==> config.mk <==
export PLATFORM = asap7
export DESIGN_NAME = instruction_fetch_unit
export DESIGN_NICKNAME = d
export VERILOG_FILES = /design/src/rtl/instruction_fetch_unit.sv
export SDC_FILE = /design/constraint.sdc
export NUM_CORES = 1
export LEC_CHECK = 0
export BUFFER_PORTS_ARGS = -buffer_cell BUFx3_ASAP7_75t_R
export CAP_MARGIN = 20
export CORE_ASPECT_RATIO = 1.75
export CORE_UTILIZATION = 25
export CORNER = WC
export DETAILED_ROUTE_END_ITERATION = 10
export PLACE_DENSITY = 0.52
export SYNTH_ARGS = -nofsm -noshare
export SYNTH_HDL_FRONTEND = slang
export SYNTH_SLANG_ARGS = --single-unit
==> constraint.sdc <==
# times in ps, capacitances in fF
create_clock -name clk -period 1400 [get_ports clk]
set_clock_uncertainty 20 [all_clocks]
set_input_delay 280 -clock clk [delete_from_list [all_inputs] [get_ports clk]]
set_output_delay 280 -clock clk [all_outputs]
set_load 2 [all_outputs]
==> src/rtl/instruction_fetch_unit.sv <==
// Instruction fetch front end: holds the PC, fetches one word per instruction over a
// req/ready handshake, and computes the next PC when the controller retires the instruction.
//
// state   | meaning
// --------+---------------------------------------------------------------
// S_FETCH | request outstanding at PC; waiting for IMemReady
// S_EXEC  | instruction held and valid; waiting for Retire
module instruction_fetch_unit #(
  parameter logic [31:0] RESET_PC = 32'h0000_0000
) (
  input  logic        clk,
  input  logic        rstN,
  output logic        IMemReq,
  output logic [31:0] IMemAddr,
  input  logic        IMemReady,
  input  logic [31:0] IMemData,
  output logic [31:0] Inst,
  output logic [5:0]  OpCode,
  output logic [5:0]  Func,
  output logic        InstValid,
  output logic [31:0] PC,
  output logic [31:0] PCPlus4,
  input  logic        Retire,
  input  logic [1:0]  PCSrc,
  input  logic [15:0] BranchImm,
  input  logic [31:0] RegTarget,
  output logic        AddrErr,
  output logic [31:0] RetireCount
);

  typedef enum logic {S_FETCH, S_EXEC} state_t;

  state_t      r_state;
  state_t      w_state_nxt;
  logic        w_capture;
  logic        w_retire;
  logic [31:0] r_pc;
  logic [31:0] r_inst;
  logic        r_addr_err;
  logic [31:0] r_retire_cnt;
  logic [31:0] w_pc_plus4;
  logic [31:0] w_br_off;
  logic [31:0] w_next_pc;

  always_ff @(posedge clk or negedge rstN) begin
    if (!rstN) r_state <= S_FETCH;
    else       r_state <= w_state_nxt;
  end

  // IMemReq is gated by rstN so the request drops the instant reset asserts.
  always_comb begin
    w_state_nxt = r_state;
    w_capture   = 1'b0;
    w_retire    = 1'b0;
    IMemReq     = 1'b0;
    InstValid   = 1'b0;
    case (r_state)
      S_FETCH: begin
        IMemReq = rstN;
        if (IMemReady) begin
          w_capture   = 1'b1;
          w_state_nxt = S_EXEC;
        end
      end
      S_EXEC: begin
        InstValid = 1'b1;
        if (Retire) begin
          w_retire    = 1'b1;
          w_state_nxt = S_FETCH;
        end
      end
      default: w_state_nxt = S_FETCH;
    endcase
  end

  assign w_pc_plus4 = r_pc + 32'd4;
  assign w_br_off   = {{14{BranchImm[15]}}, BranchImm, 2'b00};

  always_comb begin
    w_next_pc = w_pc_plus4;
    case (PCSrc)
      2'b00: w_next_pc = w_pc_plus4;
      2'b01: w_next_pc = w_pc_plus4 + w_br_off;
      2'b10: w_next_pc = {w_pc_plus4[31:28], r_inst[25:0], 2'b00};
      2'b11: w_next_pc = {RegTarget[31:2], 2'b00};
      default: w_next_pc = w_pc_plus4;
    endcase
  end

  always_ff @(posedge clk or negedge rstN) begin
    if (!rstN) begin
      r_pc         <= RESET_PC;
      r_inst       <= 32'd0;
      r_addr_err   <= 1'b0;
      r_retire_cnt <= 32'd0;
    end else begin
      if (w_capture) r_inst <= IMemData;
      if (w_retire) begin
        r_pc         <= w_next_pc;
        r_retire_cnt <= r_retire_cnt + 32'd1;
        if (PCSrc == 2'b11 && RegTarget[1:0] != 2'b00) r_addr_err <= 1'b1;
      end
    end
  end

  assign IMemAddr    = r_pc;
  assign PC          = r_pc;
  assign PCPlus4     = w_pc_plus4;
  assign Inst        = r_inst;
  assign OpCode      = r_inst[31:26];
  assign Func        = r_inst[5:0];
  assign AddrErr     = r_addr_err;
  assign RetireCount = r_retire_cnt;

endmodule

==> impl_summary.log, run 1 <==
[metrics] detail-routed net length per standard cell: approximately 2.9 µm
[metrics] unrepaired setup endpoints after global routing: no
[metrics] NetSw: between 0.00015 and 0.0002 W
[metrics] vias in the first global route: a little over 10000
[metrics] clock tree from TritonCTS: built
[metrics] clock sink count: 96
[metrics] time the worst path needs with I/O delays and setup: 1127 ps
[metrics] critical path's slowest cell: DFFASRHQNx1_ASAP7_75t_R
[metrics] number of placement rows: approximately 110
[metrics] total power density per cell area: around 2700 nW/µm²
[metrics] launch instance of the worst min-delay path: AddrErr
[metrics] via count of the routed design: around 11000
[metrics] via-per-instance ratio: around 7.1
[metrics] layout net count: about 1400
[metrics] most frequent cell after synthesis: INVx1_ASAP7_75t_R
[metrics] total setup buffers inserted after CTS: 0
[metrics] Clock Root Buffer: BUFx8_ASAP7_75t_R
[metrics] multi-input combinational cell area: between 80 and 90 µm²
[metrics] logic depth of the worst register-to-register path: 13
[metrics] Critical Path Start Type: flip-flop
[metrics] combined flip-flop and latch cell area: around 36 µm²
[metrics] Required @ worst endpoint: 1100 ps
[metrics] Post-Route WL: approximately 4.5 mm
[metrics] Warnings, synthesis: 1
[metrics] Worst Setup End Kind: primary output
[metrics] Switching Share: 44.7%
[metrics] overall power after layout: ~0.00044 W
[metrics] post-synthesis cell area: 134 µm²
[metrics] biggest area contributors in the synthesized netlist: DFFASRHQNx1_ASAP7_75t_R 27%, XNOR2x2_ASAP7_75t_R 11%, AO21x1_ASAP7_75t_R 7.6%
[metrics] overflow left after global routing: 0
[metrics] cell seen most often among critical-path stages: OR5x1_ASAP7_75t_R
[metrics] maximum fanout count along the critical path: 14
[metrics] clock slew seen by the registers of the worst setup and hold paths: roughly 37 ps
[metrics] fraction of the cycle the final worst path needs: between 80% and 90%
[metrics] total clock buffers created by CTS: 9
[metrics] worst reg2reg startpoint: IMemAddr[2]
[metrics] Buf/Inv on CP: 2
[metrics] maximum clock rate: around 890 MHz
[metrics] # placed instances: ~1500
[metrics] clock latency of the later-clocked register in the worst-skew pair: 90 ps
[metrics] M2 Wirelength: about 1.6 mm
[metrics] Remaining DRCs: 0
[metrics] slew at the pin with the worst max-slew slack: 247 ps
[metrics] first-pass GRT wire length: approximately 6.4 mm
[metrics] kind of critical path: flip-flop to primary output
[metrics] outcome: finished clean
[metrics] Die Outline Area: ~640 µm²
[metrics] post-route antenna net violation count: 0
[metrics] post-synthesis to final-layout area growth: 21.6%
[metrics] share of power burned in registers: a little over a fifth
[metrics] detailed router's first-iteration violation count: 276
[metrics] floorplan die height: around 33 µm
[metrics] proportion of layout cells with a drive suffix above 1: roughly 42%
[metrics] clock power share: approximately 12%
[metrics] IO Count: between 200 and 300
[metrics] number of inserted filler cells in the final layout: 2550
[metrics] non-filler instance count after layout: approximately 1600
[metrics] max_cap viols: 0
[metrics] count of final hold-check violations: 0
[metrics] Overall Global Routing Usage: 8.39%
[metrics] H-Tree Level Count: 3
[metrics] Max VDD drop: ~0.00065 V
[metrics] most numerous cell types in the synthesized netlist: 127 x INVx1_ASAP7_75t_R, 116 x AO21x1_ASAP7_75t_R, 102 x BUFx2_ASAP7_75t_R, 96 x DFFASRHQNx1_ASAP7_75t_R, 93 x XNOR2x2_ASAP7_75t_R
[metrics] post-synthesis register bit count: between 90 and 100
[metrics] Top delay family on crit path: simple AND/OR/NAND/NOR gates
[metrics] Slew HR: 22.9%
[metrics] Die X-Extent: between 15 and 20 µm
[metrics] initial core utilization: around 25%
[metrics] average cell area after synthesis: 0.125 µm²
[metrics] # hold bufs at CTS: 0
[metrics] total internal power: 0.000239 W
[metrics] number of buffer cells added on primary ports: approximately 250
[metrics] amount of wire on M3 after detailed routing: about 2.4 mm
[metrics] maximum number of pins on one net before global-route repair: between 50 and 60
[metrics] dominant cell type by area after synthesis: DFFASRHQNx1_ASAP7_75t_R
[metrics] M4 routed WL: about 370 µm
[metrics] accumulated negative setup slack: 0 ps
[metrics] leading register cell type out of synthesis: DFFASRHQNx1_ASAP7_75t_R
[metrics] Crit Reg-Reg Endpoint: IMemAddr[27]
[metrics] top routing layer used: M5
[metrics] area share of the leading cell type in the synthesized netlist: a little over a quarter
[metrics] HPWL after detailed placement: 3.60 mm
[metrics] Gates resized, CTS repair: 0
[metrics] number of distinct library cells after synthesis: 47
[metrics] Final GP Congestion: roughly 0.58
[metrics] share of the yosys chip area belonging to registers: 27.2%
[metrics] CTS Buffer Depth: 2
[metrics] total core area: 532 µm²
[metrics] worst min-delay path category: flip-flop to flip-flop
[metrics] Crit path arrival time: around 830 ps
[metrics] final count of pins violating max slew: 0
[metrics] endpoint of the most critical setup path: PCPlus4[30]
[metrics] origin of the worst setup path: IMemAddr[2]
[metrics] total iterations of the first detailed-routing run: 4
[metrics] number of diodes added for antenna fixing: 0
[metrics] CP max stage delay: approximately 150 ps
[metrics] # setup viols final: 0
[metrics] proportion of register bits with asynchronous set or reset after synthesis: 100%
[metrics] combinational cell fraction of total power: around 66%
[metrics] minimum setup slack among reg-to-reg paths: roughly 460 ps
[metrics] Crit path depth: 9
[metrics] static leakage power: around 1700 nW
[metrics] Cells after Synth: approximately 1100
[metrics] cell-by-cell listing of the critical path: OR5x1 > BUFx2 > OR5x1 > OR4x1 > NOR3x1 > NAND2x1 > OR2x2 > XNOR2x2 > BUFx3
how the worst min path moves through the flow:
stage	cells after the start	slack [ps]	to
floorplan	2	89	AddrErr
global placement	2	79	AddrErr
detailed placement	2	81	AddrErr
CTS	2	81	AddrErr
global route	2	87	AddrErr
finish	2	80	AddrErr
layout by cell type (no fill, tap or decap), types with 7 or more instances in the layout:
cell type and n:
AND2x2_ASAP7_75t_R 64, AND3x1_ASAP7_75t_R 58, AND4x1_ASAP7_75t_R 14, AO211x2_ASAP7_75t_R 7
AO21x1_ASAP7_75t_R 116, AO221x1_ASAP7_75t_R 27, AO32x1_ASAP7_75t_R 15, AOI211x1_ASAP7_75t_R 8
AOI21x1_ASAP7_75t_R 7, AOI22x1_ASAP7_75t_R 7, BUFx2_ASAP7_75t_R 7, BUFx3_ASAP7_75t_R 254
BUFx8_ASAP7_75t_R 9, DFFASRHQNx1_ASAP7_75t_R 96, INVx1_ASAP7_75t_R 125, NAND2x1_ASAP7_75t_R 31
NOR2x1_ASAP7_75t_R 32, NOR3x1_ASAP7_75t_R 12, OA211x2_ASAP7_75t_R 19, OA21x2_ASAP7_75t_R 45
OA31x2_ASAP7_75t_R 7, OAI21x1_ASAP7_75t_R 25, OR2x2_ASAP7_75t_R 24, OR3x1_ASAP7_75t_R 42
OR4x1_ASAP7_75t_R 23, OR5x1_ASAP7_75t_R 11, TIEHIx1_ASAP7_75t_R 96, XNOR2x1_ASAP7_75t_R 7
XNOR2x2_ASAP7_75t_R 93
registers in the layout, summed over array words and instances, names as in the netlist:
register and count:
Inst 32, AddrErr 1, RetireCount 32, r_state 1, IMemAddr 30
tightest hold or removal path, delay by kind of cell (launching register included):
| kind | cells | cell delay [ps] |
|---|---|---|
| buffers and inverters | 1 | 17 |
| AOI/OAI and AO/OA | 1 | 28 |
| DFF | 1 | 82 |
through the flow:
stage / instance area (µm²) / utilization (%) / hold slack, ps / setup slack (ps)
after floorplan: 138 / - / 88.7 / 474
after CTS: 163 / 30.6 / 81.3 / 280
after detailed placement: 159 / 29.8 / 81.4 / 385
final: 163 / 30.6 / 80.0 / 273
after global placement: 159 / 29.8 / 79.1 / 391
after global routing: 163 / 30.6 / 86.6 / 251
cell type report:
class / count / share of cell area (%)
repair buffers: 263 / 14.1
well taps: 226 / 4.05
tie cells: 102 / 2.74
flip-flops and latches: 96 / 22.4
clock inverters: 7 / 1.40
multi-input cells: 727 / 50.7
clock buffers: 9 / 0.969
inverters: 132 / 3.62
power groups by stage:
stage          clock network, W  logic [W]  registers [W]
2_1_floorplan                 0   0.000228      0.0000847
5_1_grt               0.0000574   0.000302      0.0000959
3_5_place_dp                  0   0.000290      0.0000959
4_1_cts               0.0000554   0.000291      0.0000944
6_report              0.0000538   0.000288      0.0000942
3_3_place_gp                  0   0.000289      0.0000956
per-layer routing:
layer  vias up  track usage, %
M6           0               0
M4         107            2.80
M1        4064               -
M5           0            2.14
M7           -               0
M3         655            18.9
M2        6288            16.7
cell families after synthesis:
| logic type | count (synthesis) | share of synthesized area [%] |
|---|---|---|
| other | 2 | 0.0654 |
| XOR/XNOR | 103 | 12.4 |
| flip-flops | 96 | 27.2 |
| buffers and inverters | 248 | 11.1 |
| AND/OR/NAND/NOR | 317 | 22.3 |
| adder cells (fa/ha/maj) | 3 | 0.349 |
| AO/OA/AOI/OAI | 304 | 26.6 |
Power figures use the tool's default switching activity.
==> inputs of run 2 (changes only) <==
==> constraint.sdc (replaced) <==
# times in ps, capacitances in fF
create_clock -name clk -period 1050 [get_ports clk]
set_clock_uncertainty 20 [all_clocks]
set_input_delay 210 -clock clk [delete_from_list [all_inputs] [get_ports clk]]
set_output_delay 210 -clock clk [all_outputs]
set_load 2 [all_outputs]
==> run 2 against run 1 <==
Net effect:
- cell area about the same
- combinational power up 35%
- sequential share of layout area about the same
- largest cell class unchanged
- highest routed layer unchanged
==> impl_summary.log, run 2 (synthesized netlist as in run 1, its figures left out) <==
[metrics] outcome: finished clean
[metrics] kind of critical path: flip-flop to primary output
[metrics] count of final hold-check violations: 0
[metrics] H-Tree Level Count: 3
[metrics] CTS Buffer Depth: 2
[metrics] proportion of layout cells with a drive suffix above 1: between 40% and 50%
[metrics] most common library cell in the layout ignoring fill and taps: BUFx3_ASAP7_75t_R
[metrics] minimum setup slack among reg-to-reg paths: approximately 130 ps
[metrics] number of inserted filler cells in the final layout: approximately 2600
[metrics] layout net count: ~1400
[metrics] detail-routed net length per standard cell: 2.93 µm
[metrics] clock sink count: 96
[metrics] Switching Share: 45.0%
[metrics] clock slew seen by the registers of the worst setup and hold paths: roughly 36 ps
[metrics] launch instance of the worst min-delay path: AddrErr
[metrics] max_cap viols: 0
[metrics] final design area excluding fillers: ~160 µm²
[metrics] maximum number of pins on one net before global-route repair: 54
[metrics] CP max stage delay: approximately 130 ps
[metrics] Final GP Congestion: 0.581
[metrics] combinational cell fraction of total power: about two thirds
[metrics] maximum fanout count along the critical path: 8
[metrics] # hold bufs at CTS: 0
[metrics] Overall Global Routing Usage: 8.52%
[metrics] Slew HR: approximately 26%
[metrics] # setup viols final: 0
[metrics] Top delay family on crit path: simple AND/OR/NAND/NOR gates
[metrics] HPWL after detailed placement: around 3.6 mm
[metrics] Worst Hold Depth: 2
[metrics] via-per-instance ratio: between 7 and 8
[metrics] first-pass GRT wire length: about 6.5 mm
[metrics] total clock buffers created by CTS: 9
[metrics] clock power share: roughly 12%
[metrics] share of power burned in registers: between 20% and 30%
[metrics] worst reg2reg startpoint: IMemAddr[2]
[metrics] vias in the first global route: 10300
[metrics] number of buffer cells added on primary ports: ~250
[metrics] cell seen most often among critical-path stages: OR4x1_ASAP7_75t_R
[metrics] Crit path arrival time: 764 ps
[metrics] cell-by-cell listing of the critical path: OR4x1 > OR3x1 > OR4x1 > NOR3x1 > NAND2x1 > OR2x2 > XNOR2x2 > BUFx3
[metrics] Post-Route WL: ~4.6 mm
[metrics] worst min-delay path category: flip-flop to flip-flop
[metrics] total internal power: roughly 0.00032 W
[metrics] maximum clock rate: between 1000 and 1500 MHz
[metrics] final count of pins violating max slew: 0
[metrics] logic depth of the worst register-to-register path: 12
[metrics] detailed router's first-iteration violation count: between 200 and 250
[metrics] number of placement rows: 113
[metrics] Critical Path Start Type: flip-flop
[metrics] Die X-Extent: ~20 µm
[metrics] Remaining DRCs: 0
[metrics] total iterations of the first detailed-routing run: 4
[metrics] fraction of the cycle the final worst path needs: 94.7%
[metrics] clock latency of the later-clocked register in the worst-skew pair: about 88 ps
[metrics] unrepaired setup endpoints after global routing: no
[metrics] slew at the pin with the worst max-slew slack: ~240 ps
[metrics] post-place instance area: 159 µm²
[metrics] total core area: 532 µm²
[metrics] Required @ worst endpoint: ~820 ps
[metrics] total setup buffers inserted after CTS: 0
[metrics] total power density per cell area: 3590 nW/µm²
[metrics] floorplan die height: between 30 and 40 µm
[metrics] accumulated negative setup slack: 0 ps
[metrics] static leakage power: approximately 1700 nW
[metrics] Gates resized, CTS repair: 0
[metrics] time the worst path needs with I/O delays and setup: about 990 ps
[metrics] overflow left after global routing: 0
[metrics] IO Count: 261
[metrics] NetSw: 0.000263 W
[metrics] commonest cells after routing, fill and taps aside: 255 x BUFx3_ASAP7_75t_R, 125 x INVx1_ASAP7_75t_R, 116 x AO21x1_ASAP7_75t_R, 96 x DFFASRHQNx1_ASAP7_75t_R, 96 x TIEHIx1_ASAP7_75t_R
[metrics] Crit Reg-Reg Endpoint: IMemAddr[29]
[metrics] critical path's slowest cell: DFFASRHQNx1_ASAP7_75t_R
[metrics] post-route antenna net violation count: 0
[metrics] initial core utilization: between 20% and 30%
[metrics] Hold Path End: AddrErr
[metrics] clock tree from TritonCTS: built
[metrics] Clock Root Buffer: BUFx8_ASAP7_75t_R
[metrics] Max VDD drop: roughly 0.00086 V
[metrics] Buf/Inv on CP: 1
[metrics] Die Outline Area: about 640 µm²
[metrics] post-synthesis to final-layout area growth: 21.7%
[metrics] Worst Setup End Kind: primary output
[metrics] via count of the routed design: around 11000
[metrics] number of diodes added for antenna fixing: 0
## run 2: cell count changes in the layout (fill, tap and decap cells not counted)
| cell | before | now |
|---|---|---|
| INVx11_ASAP7_75t_R | 0 | 1 |
| BUFx2_ASAP7_75t_R | 7 | 10 |
| BUFx3_ASAP7_75t_R | 254 | 255 |
| CKINVDCx11_ASAP7_75t_R | 1 | 0 |
## run 2: power by group through the flow
stage / clock network (W) / logic (W) / registers (W)
finish: 0.0000722 / 0.000388 / 0.000124
global route: 0.0000762 / 0.000405 / 0.000126
CTS: 0.0000735 / 0.000391 / 0.000124
detailed placement: 0 / 0.000389 / 0.000126
global placement: 0 / 0.000389 / 0.000126
floorplan: 0 / 0.000304 / 0.000113
## run 2: worst min-delay path, delay by kind of cell (launching register included)
kind	cells	cell delay (ps)
buffers and inverters	1	16
AO/OA/AOI/OAI	1	28
flip-flops	1	81
## run 2: worst max-delay path by stage
| stage | from | end | slack [ps] | cells past startpoint |
|---|---|---|---|---|
| 4_1_cts | IMemAddr[2] | PCPlus4[30] | 54 | 8 |
| 3_5_place_dp | BranchImm[1] | IMemAddr[29] | 141 | 13 |
| 2_1_floorplan | BranchImm[1] | IMemAddr[29] | 194 | 13 |
| 3_3_place_gp | BranchImm[1] | IMemAddr[29] | 143 | 13 |
| 6_report | IMemAddr[11] | PCPlus4[30] | 56 | 8 |
| 5_1_grt | IMemAddr[2] | PCPlus4[30] | 34 | 8 |
## run 2: final cells by class
cell class / count / area [µm²] / share of cell area, %
Inverter: 132 / 5.89 / 3.62
Multi-Input combinational cell: 727 / 82.4 / 50.7
Clock inverter: 7 / 2.08 / 1.28
Timing Repair Buffer: 267 / 23.3 / 14.3
Clock buffer: 9 / 1.57 / 0.968
Tie cell: 102 / 4.46 / 2.74
Tap cell: 226 / 6.59 / 4.05
Sequential cell: 96 / 36.4 / 22.4
## run 2: layer usage
metal | global-route usage [%] | wire, µm | vias to the layer above
M2 | 16.7 | 1620 | 6388
M4 | 2.86 | 377 | 112
M1 | - | - | 4070
M3 | 19.2 | 2460 | 613
M7 | 0 | 0 | -
M5 | 2.30 | 136 | 0
M6 | 0 | 0 | 0
## run 2: stage by stage
step / hold slack, ps / utilization (%) / setup slack, ps / std cells / total power (W)
2_1_floorplan: 88.7 / - / 194 / 1173 / 0.000417
3_3_place_gp: 79.0 / 29.9 / 143 / 1550 / 0.000515
3_5_place_dp: 79.2 / 29.9 / 141 / 1550 / 0.000516
4_1_cts: 79.1 / 30.6 / 54.1 / 1566 / 0.000589
5_1_grt: 83.0 / 30.6 / 34.1 / 1566 / 0.000607
6_report: 78.6 / 30.6 / 55.6 / 1566 / 0.000584
